[config.mk]
export PLATFORM = ihp-sg13g2
export DESIGN_NAME = updn_counter_gen_flat
export DESIGN_NICKNAME = d
export VERILOG_FILES = /design/src/rtl/updn_counter_gen_pkg.sv /design/src/rtl/updn_counter_gen_if.sv /design/src/rtl/updn_counter_gen_prescaler.sv /design/src/rtl/updn_counter_gen.sv /design/src/flat_wrapper.sv
export SDC_FILE = /design/constraint.sdc
export NUM_CORES = 1
export LEC_CHECK = 0
export BUFFER_PORTS_ARGS = -buffer_cell sg13g2_buf_4
export CAP_MARGIN = 0
export CORE_MARGIN = 25
export CORE_UTILIZATION = 57
export CTS_CLUSTER_SIZE = 8
export DETAILED_ROUTE_END_ITERATION = 6
export GPL_TIMING_DRIVEN = 1
export PLACE_DENSITY = 0.84
export SLEW_MARGIN = 10
export SYNTH_ARGS = -nofsm -noshare
export SYNTH_HDL_FRONTEND = slang
export SYNTH_HIERARCHICAL = 1
export SYNTH_SLANG_ARGS = --single-unit
[constraint.sdc]
create_clock -name clk_in -period 2.68 [get_ports clk_in]
set_input_delay 0.536 -clock clk_in [delete_from_list [all_inputs] [get_ports clk_in]]
set_output_delay 0.536 -clock clk_in [all_outputs]
set_load 0.02 [all_outputs]
[src/rtl/updn_counter_gen_pkg.sv]
// Shared types, default parameters and the next-value arithmetic for the
// parametrised up/down counter.
package counter_gen_pkg;

    typedef enum logic {
        MODE_WRAP = 1'b0,
        MODE_SAT  = 1'b1
    } cnt_mode_e;

    localparam int WIDTH_DEF   = 8;
    localparam int STEP_W_DEF  = 8;
    localparam int PRESC_W_DEF = 8;

    // Arithmetic is done at a fixed 32-bit width; callers zero-extend and truncate.
    localparam int CALC_W = 32;

    typedef struct packed {
        logic [CALC_W-1:0] value;
        logic              ovf;
        logic              unf;
    } next_cnt_t;

    function automatic next_cnt_t next_count(
        input logic [CALC_W-1:0] cur,
        input logic [CALC_W-1:0] step,
        input logic [CALC_W-1:0] max,
        input logic              up,
        input cnt_mode_e         mode
    );
        next_cnt_t   r;
        logic [33:0] sum;
        logic [33:0] span;
        r.value = cur;
        r.ovf   = 1'b0;
        r.unf   = 1'b0;
        sum     = '0;
        span    = {2'b00, max} + 34'd1;
        if (step != '0) begin
            if (cur > max) begin
                // Limit was lowered underneath the count.
                if (up) begin
                    r.ovf   = 1'b1;
                    r.value = (mode == MODE_SAT) ? max : '0;
                end else begin
                    r.value = max;
                end
            end else if (up) begin
                sum = {2'b00, cur} + {2'b00, step};
                if (sum <= {2'b00, max}) begin
                    r.value = sum[CALC_W-1:0];
                end else begin
                    r.ovf = 1'b1;
                    if (mode == MODE_SAT) begin
                        r.value = max;
                    end else begin
                        sum     = sum - span;
                        r.value = (sum > {2'b00, max}) ? max : sum[CALC_W-1:0];
                    end
                end
            end else if (step <= cur) begin
                r.value = cur - step;
            end else begin
                r.unf = 1'b1;
                if (mode == MODE_SAT) begin
                    r.value = '0;
                end else begin
                    sum = {2'b00, cur} + span;
                    if ({2'b00, step} > sum) begin
                        r.value = max;
                    end else begin
                        sum     = sum - {2'b00, step};
                        r.value = (sum > {2'b00, max}) ? max : sum[CALC_W-1:0];
                    end
                end
            end
        end
        return r;
    endfunction

endpackage

[src/rtl/updn_counter_gen_if.sv]
// Control and status bundle of the up/down counter; master drives controls,
// slave (the counter) drives the count and flags.
interface updn_counter_gen_if #(
    parameter int WIDTH   = 8,
    parameter int STEP_W  = 8,
    parameter int PRESC_W = 8
);
    logic               en_ctrl_in;
    logic               set_ctrl_in;
    logic               up_ctrl_in;
    logic               sat_ctrl_in;
    logic [STEP_W-1:0]  step_in;
    logic [WIDTH-1:0]   counter_in;
    logic [WIDTH-1:0]   max_in;
    logic [PRESC_W-1:0] presc_in;
    logic               clr_flags_in;
    logic [WIDTH-1:0]   counter_out;
    logic               ovf_out;
    logic               unf_out;
    logic               tc_out;
    logic               ovf_sticky_out;
    logic               unf_sticky_out;

    modport master (
        output en_ctrl_in, set_ctrl_in, up_ctrl_in, sat_ctrl_in, step_in,
               counter_in, max_in, presc_in, clr_flags_in,
        input  counter_out, ovf_out, unf_out, tc_out, ovf_sticky_out, unf_sticky_out
    );

    modport slave (
        input  en_ctrl_in, set_ctrl_in, up_ctrl_in, sat_ctrl_in, step_in,
               counter_in, max_in, presc_in, clr_flags_in,
        output counter_out, ovf_out, unf_out, tc_out, ovf_sticky_out, unf_sticky_out
    );
endinterface

[src/rtl/updn_counter_gen_prescaler.sv]
// Tick prescaler: one tick every presc_in+1 enabled cycles, cleared by clr.
module counter_prescaler #(
    parameter int PRESC_W = 8
) (
    input  logic               clk_in,
    input  logic               rst_in,
    input  logic               en,
    input  logic               clr,
    input  logic [PRESC_W-1:0] presc_in,
    output logic               tick_out
);
    logic [PRESC_W-1:0] count_q;
    logic [PRESC_W-1:0] count_d;

    always_comb begin
        tick_out = en && !clr && (count_q == presc_in);
        count_d  = count_q;
        if (clr) begin
            count_d = '0;
        end else if (en) begin
            count_d = tick_out ? '0 : count_q + 1'b1;
        end
    end

    always_ff @(posedge clk_in) begin
        if (rst_in) begin
            count_q <= '0;
        end else begin
            count_q <= count_d;
        end
    end
endmodule

[src/rtl/updn_counter_gen.sv]
// Parametrised up/down counter with modulo limit, programmable step, wrap or
// saturate mode, prescaled ticks and overflow/underflow pulse and sticky flags.
module updn_counter_gen
    import counter_gen_pkg::*;
#(
    parameter int WIDTH   = WIDTH_DEF,
    parameter int STEP_W  = STEP_W_DEF,
    parameter int PRESC_W = PRESC_W_DEF
) (
    input logic          clk_in,
    input logic          rst_in,
    updn_counter_gen_if.slave bus
);
    logic [WIDTH-1:0] counter_q, counter_d;
    logic             ovf_q, ovf_d;
    logic             unf_q, unf_d;
    logic             ovf_sticky_q, ovf_sticky_d;
    logic             unf_sticky_q, unf_sticky_d;
    logic             tick;
    next_cnt_t        nc;
    cnt_mode_e        mode;

    counter_prescaler #(.PRESC_W(PRESC_W)) u_presc (
        .clk_in   (clk_in),
        .rst_in   (rst_in),
        .en       (bus.en_ctrl_in),
        .clr      (bus.set_ctrl_in),
        .presc_in (bus.presc_in),
        .tick_out (tick)
    );

    always_comb begin
        mode = bus.sat_ctrl_in ? MODE_SAT : MODE_WRAP;
        nc   = next_count(CALC_W'(counter_q), CALC_W'(bus.step_in), CALC_W'(bus.max_in),
                          bus.up_ctrl_in, mode);
        counter_d = counter_q;
        ovf_d     = 1'b0;
        unf_d     = 1'b0;
        if (bus.set_ctrl_in) begin
            counter_d = (bus.counter_in > bus.max_in) ? bus.max_in : bus.counter_in;
        end else if (tick) begin
            counter_d = nc.value[WIDTH-1:0];
            ovf_d     = nc.ovf;
            unf_d     = nc.unf;
        end
        // An event in the same cycle as a clear keeps the flag set.
        ovf_sticky_d = ovf_d | (ovf_sticky_q & ~bus.clr_flags_in);
        unf_sticky_d = unf_d | (unf_sticky_q & ~bus.clr_flags_in);
    end

    always_ff @(posedge clk_in) begin
        if (rst_in) begin
            counter_q    <= '0;
            ovf_q        <= 1'b0;
            unf_q        <= 1'b0;
            ovf_sticky_q <= 1'b0;
            unf_sticky_q <= 1'b0;
        end else begin
            counter_q    <= counter_d;
            ovf_q        <= ovf_d;
            unf_q        <= unf_d;
            ovf_sticky_q <= ovf_sticky_d;
            unf_sticky_q <= unf_sticky_d;
        end
    end

    assign bus.counter_out    = counter_q;
    assign bus.ovf_out        = ovf_q;
    assign bus.unf_out        = unf_q;
    assign bus.ovf_sticky_out = ovf_sticky_q;
    assign bus.unf_sticky_out = unf_sticky_q;
    assign bus.tc_out         = (counter_q == (bus.up_ctrl_in ? bus.max_in : '0));
endmodule

[src/flat_wrapper.sv]
// flat-port wrapper written by rule: the top's interface ports become plain ports
module updn_counter_gen_flat import counter_gen_pkg::*;
#(
    parameter int WIDTH   = WIDTH_DEF,
    parameter int STEP_W  = STEP_W_DEF,
    parameter int PRESC_W = PRESC_W_DEF
)
  (clk_in, rst_in, bus_en_ctrl_in, bus_set_ctrl_in, bus_up_ctrl_in, bus_sat_ctrl_in, bus_step_in, bus_counter_in, bus_max_in, bus_presc_in, bus_clr_flags_in, bus_counter_out, bus_ovf_out, bus_unf_out, bus_tc_out, bus_ovf_sticky_out, bus_unf_sticky_out);
  updn_counter_gen_if #(.WIDTH(WIDTH), .STEP_W(STEP_W), .PRESC_W(PRESC_W)) bus_i ();
  input logic clk_in;
  input logic rst_in;
  input wire logic [$bits(bus_i.en_ctrl_in)-1:0] bus_en_ctrl_in;
  input wire logic [$bits(bus_i.set_ctrl_in)-1:0] bus_set_ctrl_in;
  input wire logic [$bits(bus_i.up_ctrl_in)-1:0] bus_up_ctrl_in;
  input wire logic [$bits(bus_i.sat_ctrl_in)-1:0] bus_sat_ctrl_in;
  input wire logic [$bits(bus_i.step_in)-1:0] bus_step_in;
  input wire logic [$bits(bus_i.counter_in)-1:0] bus_counter_in;
  input wire logic [$bits(bus_i.max_in)-1:0] bus_max_in;
  input wire logic [$bits(bus_i.presc_in)-1:0] bus_presc_in;
  input wire logic [$bits(bus_i.clr_flags_in)-1:0] bus_clr_flags_in;
  output wire logic [$bits(bus_i.counter_out)-1:0] bus_counter_out;
  output wire logic [$bits(bus_i.ovf_out)-1:0] bus_ovf_out;
  output wire logic [$bits(bus_i.unf_out)-1:0] bus_unf_out;
  output wire logic [$bits(bus_i.tc_out)-1:0] bus_tc_out;
  output wire logic [$bits(bus_i.ovf_sticky_out)-1:0] bus_ovf_sticky_out;
  output wire logic [$bits(bus_i.unf_sticky_out)-1:0] bus_unf_sticky_out;
  assign bus_i.en_ctrl_in = bus_en_ctrl_in;
  assign bus_i.set_ctrl_in = bus_set_ctrl_in;
  assign bus_i.up_ctrl_in = bus_up_ctrl_in;
  assign bus_i.sat_ctrl_in = bus_sat_ctrl_in;
  assign bus_i.step_in = bus_step_in;
  assign bus_i.counter_in = bus_counter_in;
  assign bus_i.max_in = bus_max_in;
  assign bus_i.presc_in = bus_presc_in;
  assign bus_i.clr_flags_in = bus_clr_flags_in;
  assign bus_counter_out = bus_i.counter_out;
  assign bus_ovf_out = bus_i.ovf_out;
  assign bus_unf_out = bus_i.unf_out;
  assign bus_tc_out = bus_i.tc_out;
  assign bus_ovf_sticky_out = bus_i.ovf_sticky_out;
  assign bus_unf_sticky_out = bus_i.unf_sticky_out;
  updn_counter_gen #(.WIDTH(WIDTH), .STEP_W(STEP_W), .PRESC_W(PRESC_W)) u_core (.clk_in(clk_in), .rst_in(rst_in), .bus(bus_i));
endmodule
Word-level counts from Yosys, hierarchy flattened

Cells that the tools add are included.

Register bits: 20
Input port bits: 39
Output and inout port bits: 13
Word-level logic and storage cells: 63

Add/subtract/negate cells: 7
Magnitude comparators: 7
Equal/unequal tests: 2
Mux-type cells: 28
Bitwise operators: 5
Reduce and logical (&&, ||, !) cells: 8

Operators with widths:

| operator                                                      | number |
|---|---|
| 8-bit two-way mux                                             | 15 |
| 34-bit by 8-bit greater-than comparator with 1-bit output     | 2 |
| 8-bit by 34-bit adder with 34-bit output                      | 1 |
| 8-bit by 34-bit greater-than comparator with 1-bit output     | 1 |
| 34-bit by 8-bit subtractor with 34-bit output                 | 1 |
| 8-bit equality test                                           | 2 |
| 8-bit greater-than comparator                                 | 2 |
| 1-bit two-way mux                                             | 11 |
| 10-bit two-way mux                                            | 1 |
| 9-bit by 9-bit subtractor with 10-bit output                  | 1 |
| 8-bit by 1-bit adder with 9-bit output, second input constant | 1 |
| 8-bit by 8-bit adder with 9-bit output                        | 1 |
| 9-bit by 8-bit less-or-equal comparator with 1-bit output     | 1 |
| 9-bit two-way mux                                             | 1 |
| 8-bit by 1-bit adder with 8-bit output, second input constant | 1 |
| 8-bit less-or-equal comparator                                | 1 |
| 8-bit nonzero test                                            | 1 |
| 8-bit subtractor                                              | 1 |
| 2-bit nonzero test                                            | 2 |
| 1-bit bitwise AND                                             | 2 |
| 1-bit logical AND                                             | 2 |
| 1-bit bitwise OR                                              | 2 |
| 2-bit AND reduction                                           | 1 |
| 2-bit OR reduction                                            | 1 |
| 2 further kinds                                               | 2 |

Logic depth before layout (Yosys ltp)

Gate-level depths: netlist of the first run.

Depth after elaboration: 14
Mapped depth: 19
Depth with buffers taken out: 15

Cells and area by module

Netlist of the first run, hierarchy kept.

By module, submodules not included:

| module            | times used | cells an instance | area an instance (µm²) | sequential area each (µm²) |
|---|---|---|---|---|
| updn_counter_gen  | 1          | 628               | 6712.8                 | 587.9 |
| counter_prescaler | 1          | 46                | 878.2                  | 391.9 |

Worst setup path before layout of the first run

Ideal clock, no wire load.

Path type: in2reg
Start point: in bus_step_in[2]
End point: reg u_core.counter_q[4], in the netlist u_core/bus.counter_out[4]
Library setup time: 0.126 ns
Arrival: 2.639 ns
Data required time: 2.554 ns
Path slack: -0.085 ns
Cell stages on the path: 15
Path buffers: 1
Cells stage by stage: buf_8 -> xnor2_1 -> xor2_1 -> o21ai_1 -> a221oi_1 -> a21o_1 -> a21oi_2 -> o21ai_1 -> a21oi_2 -> o21ai_1 -> xnor2_1 -> nor3_2 -> mux2_1 -> a21o_1 -> o21ai_1

Cells in the longest elaborated chain, start to end: 11
Elaborated cells on any way between the ends: 24
Those cells by class: add/sub (4); order compare (5); mux (12); reduce/logical (3)

Ends and longest elaborated chain:

| what                                                                                                                      | RTL line                                               | text |
|---|---|---|
| start: declaration                                                                                                        | flat_wrapper.sv:16                                     | `input wire logic [$bits(bus_i.step_in)-1:0] bus_step_in;` |
| 8-bit by 8-bit adder with 9-bit output or 34-bit by 8-bit subtractor with 34-bit output (tied branches)                   | updn_counter_gen_pkg.sv:48, updn_counter_gen_pkg.sv:71 |  |
| 9-bit by 9-bit subtractor with 10-bit output or 34-bit by 8-bit greater-than comparator with 1-bit output (tied branches) | updn_counter_gen_pkg.sv:56, updn_counter_gen_pkg.sv:72 |  |
| 34-bit by 8-bit greater-than comparator with 1-bit output or 8-bit two-way mux (tied branches)                            | updn_counter_gen_pkg.sv:57, updn_counter_gen_pkg.sv:72 |  |
| 8-bit two-way mux (on tied branches)                                                                                      | updn_counter_gen_pkg.sv:57, updn_counter_gen_pkg.sv:68 |  |
| 8-bit two-way mux (on tied branches)                                                                                      | updn_counter_gen_pkg.sv:53, updn_counter_gen_pkg.sv:64 |  |
| 8-bit two-way mux (on tied branches)                                                                                      | updn_counter_gen_pkg.sv:49, updn_counter_gen_pkg.sv:60 |  |
| 8-bit two-way mux                                                                                                         | updn_counter_gen_pkg.sv:47                             | `end else if (up) begin` |
| 9-bit two-way mux                                                                                                         | updn_counter_gen_pkg.sv:39                             | `if (cur > max) begin` |
| 10-bit two-way mux                                                                                                        | updn_counter_gen_pkg.sv:38                             | `if (step != '0) begin` |
| 8-bit two-way mux                                                                                                         | updn_counter_gen.sv:41                                 | `end else if (tick) begin` |
| 8-bit two-way mux                                                                                                         | updn_counter_gen.sv:39                                 | `if (bus.set_ctrl_in) begin` |
| end signal: assignment                                                                                                    | updn_counter_gen.sv:59                                 | `counter_q <= counter_d;` |
| end: declaration                                                                                                          | updn_counter_gen.sv:14                                 | `logic [WIDTH-1:0] counter_q, counter_d;` |

Several ways; a longest one is shown, not always the timed one. The select of a mux whose other input is x is not followed.
A chain may end at the register's enable or synchronous reset.

Worst setup path in the final report of the first run

Start point: in bus_max_in[0]
End point: reg u_core.counter_q[6], in the netlist u_core/bus.counter_out[6]

Cells in the longest elaborated chain, start to end: 13
Elaborated cells on any way between the ends: 23
Those cells by class: add/sub (4); order compare (6); mux (13)

Ends and longest elaborated chain:

| what                                                      | RTL line                   | text |
|---|---|---|
| start: declaration                                        | flat_wrapper.sv:18         | `input wire logic [$bits(bus_i.max_in)-1:0] bus_max_in;` |
| 8-bit by 1-bit adder with 9-bit output                    | updn_counter_gen_pkg.sv:37 | `span = {2'b00, max} + 34'd1;` |
| 8-bit by 34-bit adder with 34-bit output                  | updn_counter_gen_pkg.sv:67 | `sum = {2'b00, cur} + span;` |
| 34-bit by 8-bit subtractor with 34-bit output             | updn_counter_gen_pkg.sv:71 | `sum = sum - {2'b00, step};` |
| 34-bit by 8-bit greater-than comparator with 1-bit output | updn_counter_gen_pkg.sv:72 | `r.value = (sum > {2'b00, max}) ? max : sum[CALC_W-1:0];` |
| 8-bit two-way mux                                         | updn_counter_gen_pkg.sv:72 |  |
| 8-bit two-way mux                                         | updn_counter_gen_pkg.sv:68 | `if ({2'b00, step} > sum) begin` |
| 8-bit two-way mux                                         | updn_counter_gen_pkg.sv:64 | `if (mode == MODE_SAT) begin` |
| 8-bit two-way mux                                         | updn_counter_gen_pkg.sv:60 | `end else if (step <= cur) begin` |
| 8-bit two-way mux                                         | updn_counter_gen_pkg.sv:47 |  |
| 9-bit two-way mux                                         | updn_counter_gen_pkg.sv:39 |  |
| 10-bit two-way mux                                        | updn_counter_gen_pkg.sv:38 |  |
| 8-bit two-way mux                                         | updn_counter_gen.sv:41     |  |
| 8-bit two-way mux (*)                                     | updn_counter_gen.sv:39     |  |

Every way passes the cells marked *; elsewhere a longest branch is shown, timed or not. The select of a mux whose other input is x is not followed.

==> results of run 1 <==
[placed cells by master, fill, tap and decap left out, types with 14 or more instances in the layout]
| cell | netlist | layout |
|---|---|---|
| a21o_1 | 20 | 19 |
| a21oi_1 | 61 | 56 |
| a221oi_1 | 22 | 22 |
| buf_1 | 32 | 236 |
| buf_2 | 10 | 34 |
| buf_4 | 4 | 58 |
| dfrbpq_1 | 20 | 19 |
| inv_1 | 36 | 34 |
| mux2_1 | 16 | 16 |
| nand2_1 | 70 | 68 |
| nand3_1 | 26 | 26 |
| nand4_1 | 16 | 16 |
| nor2_1 | 57 | 54 |
| nor3_1 | 20 | 17 |
| nor4_1 | 16 | 14 |
| o21ai_1 | 70 | 70 |
| tiehi | 2 | 20 |
| xnor2_1 | 61 | 61 |
| xor2_1 | 19 | 19 |
[where the power goes]
part           internal, mW  total, mW  switching (mW)
combinational         0.778       1.68           0.900
clock                0.0688      0.142          0.0730
sequential            0.422      0.441          0.0187
[worst reg2reg max path, stage by stage, from the launching register on]
cell,delay [ns]
dfrbpq_2,0.22
buf_8,0.10
buf_2,0.08
xnor2_1,0.17
and2_1,0.14
a221oi_1,0.07
buf_2,0.11
o21ai_1,0.12
a22oi_1,0.11
buf_1,0.10
buf_1,0.07
buf_1,0.07
a21oi_1,0.09
xnor2_1,0.15
nand2_1,0.10
a22oi_1,0.15
o21ai_1,0.11
buf_1,0.08
a22oi_1,0.08
buf_4,0.14
nand2_2,0.14
mux2_1,0.19
a21oi_2,0.07
nor3_2,0.11
[area by class of cell]
cell class                      count  area, µm²
Clock buffer                        5       72.6
Fill cell                         567       2480
Inverter                           38        218
Multi-Input combinational cell    563       5970
Sequential cell                    20        982
Tie cell                           20        145
Timing Repair Buffer              334       3140
[state kept, by name (all words and copies together), names as in the netlist]
register	cells
u_core/u_presc/count_q	8
u_core/bus.counter_out	8
u_core/bus.ovf_sticky_out	1
u_core/bus.unf_out	1
u_core/bus.unf_sticky_out	1
u_core/bus.ovf_out	1
[cell usage after synthesis (all sizes together)]
library cell and n:
o21ai 70, a221oi 22, a21oi 65, buf 51
and2 13, or4 1, nor3 23, mux2 16
nand3b 2, nand3 26, nand2b 14, inv 38
xnor2 61, a22oi 13, tiehi 2, nor2b 14
and4 6, or3 3, nor4 17, a21o 20
or2 8, nand2 72, nand4 16, dfrbpq 20
nor2 59, and3 3, xor2 19
[final timing paths]
path                                            end  cells after the start
max          u_core/bus.counter_out[6]$_SDFFE_PP0P_                     22
min            u_core/bus.unf_sticky_out$_SDFF_PP0_                      1
min reg2reg    u_core/bus.unf_sticky_out$_SDFF_PP0_                      1
max reg2reg  u_core/bus.counter_out[6]$_SDFFE_PP0P_                     23
[timing repair]
action / in CTS / in global routing
setup endpoints to repair: 10 / 11
gates resized for setup: 23 / 35
cloned: 0 / 0
pin swaps: 47 / 57
setup buffers: 61 / 19
[routing by layer]
layer   vias to the layer above  routed length, µm  GRT usage (%)
Metal1                     2961                  -              -
Metal2                     2945              11300           31.7
Metal3                      627               9790           16.7
Metal4                       25               4130           2.53
Metal5                        -                117         0.0792
[stage by stage]
stage | power, mW | setup TNS (ns) | cells | utilization (%)
after floorplan | 1.28 | -0.0762 | 692 | -
after CTS | 2.08 | -0.649 | 967 | 78.8
after global routing | 2.41 | -3.79 | 980 | 80.9
final | 2.26 | -2.14 | 980 | 80.9
after detailed placement | 1.78 | -4.87 | 901 | 73.5
after global placement | 1.73 | -3.13 | 901 | 73.5
[logic make-up after synthesis]
| kind of cell | after synthesis |
|---|---|
| AND/OR/NAND/NOR | 277 |
| flip-flops | 20 |
| AO/OA/AOI/OAI | 190 |
| multiplexers | 16 |
| other | 2 |
| XOR/XNOR | 80 |
| buffers and inverters | 89 |
==> impl_results.md, run 1 <==
* Post-synthesis cell type count at 38
* Max frequency at 338 MHz
* Register area share after synthesis at 12.9%
* H-tree Lvls at 2
* Hold_ws at 0.318 ns
* Final Skew at about 0.015 ns
* Leading area contributor after synthesis: dfrbpq_1
* Final Instance Area at between 10000 and 15000 µm²
* Worst setup SP type: primary input
* Static leakage at 232 nW
* Max-fanout violation count at 0
* Relative slew margins at ~87%
* Fin. Hold Viols at 0
* Per-cell routed wire length at 25.9 µm
* Status: finished with violations
* FF+latch count, synth at 20
* Max-slew violations at 0
* XOR/XNOR share of the synthesized area at 15.3%
* Area contributors post-synth: dfrbpq_1 13%, xnor2_1 12%, o21ai_1 8.4%
* # IOs at 52
* GPL Wtd Cong at between 0.5 and 0.6
* Area grow syn2layout at 38.6%
* Vias in the first global route at roughly 6000
* CTS tree: built
* Critical path's top delay family: compound AO/OA/AOI/OAI gates
* Detailed placement HPWL at 19100 µm
* CTS Buf Count at 5
* Initial antenna violation count at 0
* Worst-case clock buffer depth at 2
* Reg-to-reg critical path startpoint: u_core/bus.counter_out[1]$_SDFFE_PP0P_
* Synth Area per Inst at between 10 and 15 µm²
* Setup ws final at -0.279 ns
* Clock Sinks at 20
* Post-DRT Antenna Nets at 0
* Max cap viols at 0
* Die height at around 170 µm
* VDD IR max at around 5.0 mV
* Final WL at 25400 µm
* Critical Path Sink Type: register
* Final period util at 110%
* GRT overflow at 0
* Vias at about 6600
* GRT Util Overall at 12.2%
* Hold Path Class: reg2reg
* Worst EP arrival at around 3 ns
* Critical Path Source: bus_max_in[0]
* Mux share of post-synthesis cell area at around 3.8%
* Worst path slowest cell: mux2_1
* Final setup violation count at 10
* Layout cell share with drive strength beyond 1 at roughly 14%
* Min Tclk post-route at 2.96 ns
* # DRC at 0
* Worst min-delay path startpoint: u_core/bus.unf_sticky_out$_SDFF_PP0_
* First-pass GRT wire length at about 39000 µm
* Post-Syn Instances at 674
* Antenna diodes at 0
* Port buffer count at roughly 50
* Clk slew on worst S/H paths at approximately 0.05 ns
* Compound-Gate Fraction of Synth Area at 25.8%
* Worst-Margin Slew at around 0.33 ns
* Crit-path max FO at 7
* Skew-Pair Late Insertion Delay at approximately 0.19 ns
* CTS root buf: buf_4
* Reg-to-reg slack, setup at -0.20 ns
* DRT Pass-1 Iters at 5
* Share of the synthesized area in the top cell type at approximately an eighth
* Worst path cell trace: buf_16 > and2_1 > a221oi_1 > buf_2 > nand2_1 > xor2_1 > a22oi_1 > buf_1 > buf_1 > buf_1 > a21oi_1 > xnor2_1 > nand2_1 > a22oi_1 > o21ai_1 > buf_1 > a22oi_1 > buf_4 > nand2_2 > mux2_1 > a21oi_2 > nor3_2
* Failing checks: setup timing
* CP most frequent cell: buf_1
* CP bufs+invs at 7
* Pre-CTS setup slack at -0.650 ns
* Cts hold-fix bufs at 0
* Core Rows at 30
* DP Area at roughly 9600 µm²
* Tap cells at 0
* Simple-gate share of the synthesized area at approximately a third
* CP required at roughly 2.7 ns
* Syn Std Cell Area at approximately 7600 µm²
* Synth warn at 5
* Routed vias/inst at between 6 and 7
* Starting Density at 58.4%
* Core Area at between 10000 and 15000 µm²
* Cell Pwr Density at 215 nW/µm²
* RSZ-0062 raised after global routing: true
* Die area at 27400 µm²
* Largest family of logic cells by synthesized area: simple AND/OR/NAND/NOR gates
* Largest net degree at the start of global routing at 9
* Chip width at between 150 and 200 µm
* Nets at 1021
* DR iter-0 viols at 812
* Slowest stage delay, CP at 0.19 ns
* Setup CP Type: in2reg
Note: power is estimated with default switching activity, not from simulation.
==> run 2: changes to the inputs <==
Settings changed: CELL_PAD_IN_SITES_DETAIL_PLACEMENT set to 0, CELL_PAD_IN_SITES_GLOBAL_PLACEMENT set to 1, CORE_UTILIZATION 57 to 42, PLACE_DENSITY 0.84 to 0.83.
==> run 2 against run 1 <==
The run still ends with setup timing unresolved; final cell count shrank 4.4%; critical endpoint is now u_core/bus.counter_out[2]$_SDFFE_PP0P_; clock skew shrank 0.0038 ns; sequential share of layout area grew 0.36 points; largest cell class unchanged.
==> impl_results.md, run 2 (synthesized netlist as in run 1, its figures left out) <==
* Status: finished with violations (unchanged)
* Failing checks: setup timing (unchanged)
* Port buffer count at 51 (unchanged)
* Slowest stage delay, CP at 0.22 ns (was 0.19 ns)
* CP required at 2.74 ns (was 2.73 ns)
* Setup ws final at -0.188 ns (was -0.279 ns)
* Final setup violation count at 8 (was 10)
* First-pass GRT wire length at 36300 µm (was 38600 µm)
* Per-cell routed wire length at 25.5 µm (was 25.9 µm)
* Relative slew margins at 85.0% (was 86.9%)
* Worst EP arrival at 2.93 ns (was 3.01 ns)
* Max-slew violations at 0 (unchanged)
* Worst path cell trace: buf_16 > and2_1 > a221oi_1 > buf_2 > nand2_2 > xor2_1 > buf_1 > buf_1 > xnor2_1 > xnor2_1 > a21o_1 > o21ai_1 > a22oi_1 > o21ai_1 > a22oi_1 > buf_2 > buf_1 > a21oi_2 > xnor2_1 > a22oi_1 > a21oi_1 (was buf_16 > and2_1 > a221oi_1 > buf_2 > nand2_1 > xor2_1 > a22oi_1 > buf_1 > buf_1 > buf_1 > a21oi_1 > xnor2_1 > nand2_1 > a22oi_1 > o21ai_1 > buf_1 > a22oi_1 > buf_4 > nand2_2 > mux2_1 > a21oi_2 > nor3_2)
* GRT overflow at 0 (unchanged)
* Inst Count DP at 897 (was 901)
* DRT Pass-1 Iters at 4 (was 5)
* Initial antenna violation count at 0 (unchanged)
* Final WL at 23900 µm (was 25400 µm)
* Max-fanout violation count at 0 (unchanged)
* Most common cell after layout, fill and taps aside: buf_1 (unchanged)
* Critical Path Source: bus_max_in[0] (unchanged)
* Vias at 5893 (was 6558)
* GRT Util Overall at 9.18% (was 12.2%)
* Die height at 184 µm (was 165 µm)
* Worst R2R Path Depth at 21 (was 23)
* Min Tclk post-route at 2.87 ns (was 2.96 ns)
* H-tree Lvls at 2 (unchanged)
* Critical Path Sink Type: register (unchanged)
* Vias in the first global route at 5560 (was 5988)
* Nets at 978 (was 1021)
* Final TNS setup at -1.06 ns (was -2.14 ns)
* Clock Sinks at 20 (unchanged)
* Final period util at 107% (was 110%)
* Worst Hold End: u_core/bus.ovf_sticky_out$_SDFF_PP0_ (was u_core/bus.unf_sticky_out$_SDFF_PP0_)
* Chip width at 184 µm (was 165 µm)
* Max cap viols at 0 (unchanged)
* Worst setup SP type: primary input (unchanged)
* # DRC at 0 (unchanged)
* Worst min-delay path startpoint: u_core/bus.ovf_sticky_out$_SDFF_PP0_ (was u_core/bus.unf_sticky_out$_SDFF_PP0_)
* Fin cells at 937 (was 980)
* # IOs at 52 (unchanged)
* Starting Density at 42.8% (was 58.4%)
* Worst path slowest cell: a221oi_1 (was mux2_1)
* RSZ-0062 raised after global routing: true (unchanged)
* R2R Path End: u_core/bus.counter_out[2]$_SDFFE_PP0P_ (was u_core/bus.counter_out[6]$_SDFFE_PP0P_)
* Final Skew at 0.0115 ns (was 0.0153 ns)
* Most frequent cells in the layout: 196 x buf_1, 70 x o21ai_1, 69 x nand2_1 (was 236 x buf_1, 70 x o21ai_1, 68 x nand2_1)
* VDD IR max at 5.08 mV (was 4.97 mV)
* Worst-case clock buffer depth at 2 (unchanged)
* Layout cell share with drive strength beyond 1 at 14.0% (was 14.5%)
* CTS Buf Count at 5 (unchanged)
* Tap cells at 0 (unchanged)
* Max frequency at 349 MHz (was 338 MHz)
* Cell Pwr Density at 206 nW/µm² (was 215 nW/µm²)
* CP bufs+invs at 6 (was 7)
* Antenna diodes at 0 (unchanged)
* Setup CP Type: in2reg (unchanged)
* Area grow syn2layout at 33.5% (was 38.6%)
* Clk slew on worst S/H paths at 0.04 ns (was 0.05 ns)
* Detailed placement HPWL at 19500 µm (was 19100 µm)
* Hold Path Class: reg2reg (unchanged)
* GPL Wtd Cong at 0.544 (was 0.573)
* Hold Path Cell Cnt at 1 (unchanged)
* Critical path's top delay family: compound AO/OA/AOI/OAI gates (unchanged)
* Skew-Pair Late Insertion Delay at 0.20 ns (was 0.19 ns)
* CTS tree: built (unchanged)
* Crit path depth at 21 (was 22)
* CTS root buf: buf_4 (unchanged)
* Fin. Hold Viols at 0 (unchanged)
* Post-DRT Antenna Nets at 0 (unchanged)
* Core Rows at 35 (was 30)
* Die area at 34000 µm² (was 27400 µm²)
* Filler cells at 1106 (was 567)
* DR iter-0 viols at 464 (was 812)
* Largest net degree at the start of global routing at 9 (unchanged)
* Static leakage at 516 nW (was 232 nW)
* Routed vias/inst at 6.29 (was 6.69)
* Core Area at 17700 µm² (was 13000 µm²)
* Cts hold-fix bufs at 0 (unchanged)
* Reg-to-reg slack, setup at -0.12 ns (was -0.20 ns)
* Reg-to-reg critical path startpoint: u_core/bus.counter_out[2]$_SDFFE_PP0P_ (was u_core/bus.counter_out[1]$_SDFFE_PP0P_)
* Worst-Margin Slew at 0.377 ns (was 0.329 ns)
* Crit-path max FO at 7 (unchanged)
run 2: how the worst max path moves through the flow:
stage                                                  end  slack (ns)
finish              u_core/bus.counter_out[2]$_SDFFE_PP0P_       -0.19
global route        u_core/bus.counter_out[4]$_SDFFE_PP0P_       -0.29
floorplan           u_core/bus.counter_out[4]$_SDFFE_PP0P_       -0.05
CTS                 u_core/bus.counter_out[0]$_SDFFE_PP0P_       -0.13
global placement    u_core/bus.counter_out[6]$_SDFFE_PP0P_       -0.53
detailed placement  u_core/bus.counter_out[6]$_SDFFE_PP0P_       -0.61
run 2: worst reg2reg max path, stage delays in order (launching register included):
cell,delay (ns)
dfrbpq_1,0.31
buf_1,0.14
nor2_1,0.04
a221oi_1,0.15
buf_2,0.15
nand2_2,0.06
xor2_1,0.13
buf_1,0.09
buf_1,0.07
xnor2_1,0.10
xnor2_1,0.12
a21o_1,0.13
o21ai_1,0.14
a22oi_1,0.13
o21ai_1,0.16
a22oi_1,0.18
buf_2,0.13
buf_1,0.08
a21oi_2,0.08
xnor2_1,0.10
a22oi_1,0.11
a21oi_1,0.08
run 2: layout make-up:
| type | count | area, µm² | area share (%) |
|---|---|---|---|
| inverter | 38 | 216 | 2.13 |
| multi-input combinational | 563 | 5950 | 58.7 |
| clock buffer | 5 | 72.6 | 0.716 |
| sequential | 20 | 982 | 9.68 |
| timing repair buffer | 291 | 2770 | 27.4 |
| tie | 20 | 145 | 1.43 |
run 2: layer usage:
metal / vias up / wire length, µm / track usage [%]
Metal1: 2881 / - / -
Metal2: 2664 / 11600 / 23.3
Metal3: 338 / 10100 / 14.0
Metal4: 10 / 2070 / 0.583
Metal5: - / 129 / 0
run 2: repair_timing:
| action | CTS | global route |
|---|---|---|
| setup buffers | 15 | 21 |
| pin swaps | 32 | 45 |
| setup endpoints to repair | 10 | 10 |
| endpoints found under the hold margin | 0 | 0 |
| gates resized for setup | 20 | 15 |
run 2: through the flow:
step	util (%)	instance area (µm²)	total power [mW]	setup WS [ns]	hold slack (ns)
after floorplan	-	7750	1.28	-0.0462	0.313
after global placement	54.0	9560	1.76	-0.529	0.303
after detailed placement	54.0	9560	1.79	-0.610	0.321
after CTS	55.6	9860	1.99	-0.126	0.335
after global routing	57.2	10100	2.23	-0.285	0.354
final	57.2	10100	2.09	-0.188	0.331
run 2: where the power goes:
group          switching (mW)  total [mW]  internal [mW]
Clock                  0.0805       0.150         0.0690
Combinational           0.807        1.50          0.693
Sequential             0.0200       0.442          0.422
==> run 3: changes to the inputs <==
Settings changed: ABC_AREA set to 1, CORE_UTILIZATION 42 to 40.
==> run 3 against run 2 <==
Critical path type unchanged; clock skew decreased by 0.0018 ns; largest power group unchanged; fmax is 5.2% higher; sequential power shrank 3%; sequential share of layout area increased by 0.85 points; count of clock-buffer cells in the layout did not move; highest routed layer unchanged; the flow still finishes with violations (setup timing); via count shrank 13%; combinational power decreased by 34%; first-iteration DRC count is 41% lower; core utilization fell by 4.9 points.
==> impl_results.md, run 3 <==
* Status: finished with violations (unchanged)
* Failing checks: setup timing (unchanged)
* Final WL at 18600 µm (was 23900 µm)
* Vias in the first global route at 5281 (was 5560)
* Worst path slowest cell: nand3_1 (was a221oi_1)
* Critical Path Source: bus_max_in[2] (was bus_max_in[0])
* Final Skew at 0.00972 ns (was 0.0115 ns)
* First-pass GRT wire length at 30300 µm (was 36300 µm)
* R2R Path End: u_core/bus.counter_out[1]$_SDFFE_PP0P_ (was u_core/bus.counter_out[2]$_SDFFE_PP0P_)
* Tap cells at 0 (unchanged)
* Relative slew margins at 88.4% (was 85.0%)
* Antenna diodes at 0 (unchanged)
* Layout cell share with drive strength beyond 1 at 19.7% (was 14.0%)
* H-tree Lvls at 2 (unchanged)
* Worst-Margin Slew at 0.290 ns (was 0.377 ns)
* Clk slew on worst S/H paths at 0.05 ns (was 0.04 ns)
* Worst R2R Path Depth at 25 (was 21)
* Worst EP arrival at 2.80 ns (was 2.93 ns)
* Min Tclk post-route at 2.73 ns (was 2.87 ns)
* Ys flop type: dfrbpq_1 (unchanged)
* Max cap viols at 0 (unchanged)
* Starting Density at 41.1% (was 42.8%)
* RSZ-0062 raised after global routing: true (unchanged)
* Slowest stage delay, CP at 0.15 ns (was 0.22 ns)
* Crit path capture: u_core/bus.counter_out[0]$_SDFFE_PP0P_ (was u_core/bus.counter_out[2]$_SDFFE_PP0P_)
* Detailed placement HPWL at 15900 µm (was 19500 µm)
* Worst-case clock buffer depth at 2 (unchanged)
* Per-cell routed wire length at 19.7 µm (was 25.5 µm)
* DRT Pass-1 Iters at 5 (was 4)
* Max-fanout violation count at 0 (unchanged)
* # DRC at 0 (unchanged)
* Most common cell after layout, fill and taps aside: nand2_1 (was buf_1)
* Worst setup SP type: primary input (unchanged)
* Register area share after synthesis at 13.4% (was 12.9%)
* Cts hold-fix bufs at 0 (unchanged)
* Critical Path Sink Type: register (unchanged)
* Post-synthesis cell type count at 33 (was 38)
* Nets at 985 (was 978)
* Reg-to-reg critical path startpoint: u_core/bus.counter_out[1]$_SDFFE_PP0P_ (was u_core/bus.counter_out[2]$_SDFFE_PP0P_)
* Syn Std Cell Area at 7310 µm² (was 7590 µm²)
* Port buffer count at 51 (unchanged)
* CTS root buf: buf_4 (unchanged)
* Max-slew violations at 0 (unchanged)
* Pre-CTS setup slack at -0.215 ns (was -0.610 ns)
* Area grow syn2layout at 27.2% (was 33.5%)
* DR iter-0 viols at 276 (was 464)
* Max frequency at 367 MHz (was 349 MHz)
* GRT Util Overall at 7.45% (was 9.18%)
* Post-Syn Instances at 751 (was 674)
* Filler cells at 1120 (was 1106)
* # IOs at 52 (unchanged)
* Die area at 34300 µm² (was 34000 µm²)
* Area contributors post-synth: nand2_1 21%, dfrbpq_1 13%, nand3_1 9.7% (was dfrbpq_1 13%, xnor2_1 12%, o21ai_1 8.4%)
* Core Area at 17800 µm² (was 17700 µm²)
* CP most frequent cell: nand2_2
* Fin. Hold Viols at 0 (unchanged)
* Initial antenna violation count at 0 (unchanged)
* FF+latch count, synth at 20 (unchanged)
* Commonest cells post-synth: 211 x nand2_1, 86 x inv_1, 78 x nand3_1 (was 70 x nand2_1, 70 x o21ai_1, 61 x a21oi_1, 61 x xnor2_1, 57 x nor2_1)
* Share of the synthesized area in the top cell type at 20.9% (was 12.9%)
* Largest net degree at the start of global routing at 9 (unchanged)
* Skew-Pair Late Insertion Delay at 0.20 ns (about the same)
* Cell Pwr Density at 168 nW/µm² (was 206 nW/µm²)
* GPL Wtd Cong at 0.497 (was 0.544)
* Core Rows at 35 (unchanged)
* Crit-path max FO at 7 (unchanged)
* Clock Sinks at 20 (unchanged)
* Final setup violation count at 7 (was 8)
* Setup ws final at -0.0469 ns (was -0.188 ns)
* Vias at 5141 (was 5893)
* CP required at 2.75 ns (was 2.74 ns)
* Pwr Total at 1.56 mW (was 2.09 mW)
* Most frequent cells in the layout: 186 x nand2_1, 128 x buf_1, 85 x inv_1 (was 196 x buf_1, 70 x o21ai_1, 69 x nand2_1)
* Synth Area per Inst at 9.74 µm² (was 11.3 µm²)
* Post-DRT Antenna Nets at 0 (unchanged)
* Synth warn at 5 (unchanged)
* Setup CP Type: in2reg (unchanged)
* Routed vias/inst at 5.45 (was 6.29)
* Die height at 185 µm (was 184 µm)
* Final period util at 102% (was 107%)
* CTS tree: built (unchanged)
* Leading area contributor after synthesis: nand2_1 (was dfrbpq_1)
* Reg-to-reg slack, setup at 0.08 ns (was -0.12 ns)
* Chip width at 185 µm (was 184 µm)
* Hold_ws at 0.311 ns (was 0.331 ns)
* Top-count cell post-synth: nand2_1
* GRT overflow at 0 (unchanged)
* VDD IR max at 4.55 mV (was 5.08 mV)
* Hold Path Class: reg2reg (unchanged)
* End-of-flow core utilization at 52.3% (was 57.2%)
* Static leakage at 572 nW (was 516 nW)
* CTS Buf Count at 5 (unchanged)
[run 3: cell types whose count changed in the layout (fill, tap and decap cells not counted), moves of 34 or more]
cell,previous run,this run
buf_1,196,128
inv_1,35,85
nand2_1,69,186
nand2_2,3,80
nand3_1,26,78
o21ai_1,70,26
xnor2_1,61,27
[run 3: per-stage QoR]
| stage | TNS (ns) | instance area, µm² | cells |
|---|---|---|---|
| global route | -1.76 | 9300 | 944 |
| CTS | 0 | 9040 | 934 |
| global placement | -0.960 | 8920 | 925 |
| finish | -0.127 | 9300 | 944 |
| floorplan | 0 | 7440 | 769 |
| detailed placement | -1.43 | 8920 | 925 |
[run 3: report_power, final]
part / internal [mW] / switching (mW)
sequential: 0.416 / 0.0131
combinational: 0.420 / 0.566
clock: 0.0689 / 0.0774
[run 3: worst min-delay path by stage]
stage	cells past startpoint	slack, ns	start	end
global placement	2	0.29	u_core/bus.unf_sticky_out$_SDFF_PP0_	u_core/bus.unf_sticky_out$_SDFF_PP0_
global route	2	0.33	u_core/bus.unf_sticky_out$_SDFF_PP0_	u_core/bus.unf_sticky_out$_SDFF_PP0_
detailed placement	2	0.31	u_core/bus.ovf_sticky_out$_SDFF_PP0_	u_core/bus.ovf_sticky_out$_SDFF_PP0_
CTS	2	0.32	u_core/bus.ovf_sticky_out$_SDFF_PP0_	u_core/bus.ovf_sticky_out$_SDFF_PP0_
finish	2	0.31	u_core/bus.ovf_sticky_out$_SDFF_PP0_	u_core/bus.ovf_sticky_out$_SDFF_PP0_
floorplan	2	0.30	u_core/u_presc/count_q[5]$_SDFFE_PP0P_	u_core/u_presc/count_q[5]$_SDFFE_PP0P_
[run 3: cells by family (layout without fill, tap and decap cells)]
| logic type | count (synthesis) | count (layout) | synth area share (%) |
|---|---|---|---|
| XOR/XNOR | 34 | 34 | 6.75 |
| flip-flops | 20 | 20 | 13.4 |
| other | 2 | 20 | 0.199 |
| AO/OA/AOI/OAI | 102 | 102 | 13.6 |
| AND/OR/NAND/NOR | 468 | 468 | 53.6 |
| buffers and inverters | 125 | 300 | 12.5 |
[run 3: timing repair]
action	CTS	global route
resized for setup	5	35
pin swaps	12	22
setup buffers	4	10
endpoints found under the setup margin	2	8
gates cloned	0	0
[run 3: area by class of cell]
type / instances / area (µm²) / area share [%]
clock buffer: 5 / 72.6 / 0.780
inverter: 99 / 579 / 6.22
multi-input combinational: 604 / 5510 / 59.2
sequential: 20 / 980 / 10.5
tie: 20 / 145 / 1.56
timing repair buffer: 196 / 2020 / 21.7
[run 3: layer usage]
metal | part of all wire, % | vias up | wire length, µm | global-route usage (%)
Metal1 | - | 2763 | - | -
Metal2 | 48 | 2223 | 8920 | 17.1
Metal3 | 48 | 153 | 8860 | 12.9
Metal4 | 4.6 | 2 | 862 | 0.238
Metal5 | 0.016 | - | 3 | 0
[run 3: worst max-delay path, delay by kind of cell]
| kind | cells | cell delay (ns) |
|---|---|---|
| buffers and inverters | 7 | 0.65 |
| AND/OR/NAND/NOR | 21 | 1.55 |
| AO/OA/AOI/OAI | 1 | 0.07 |
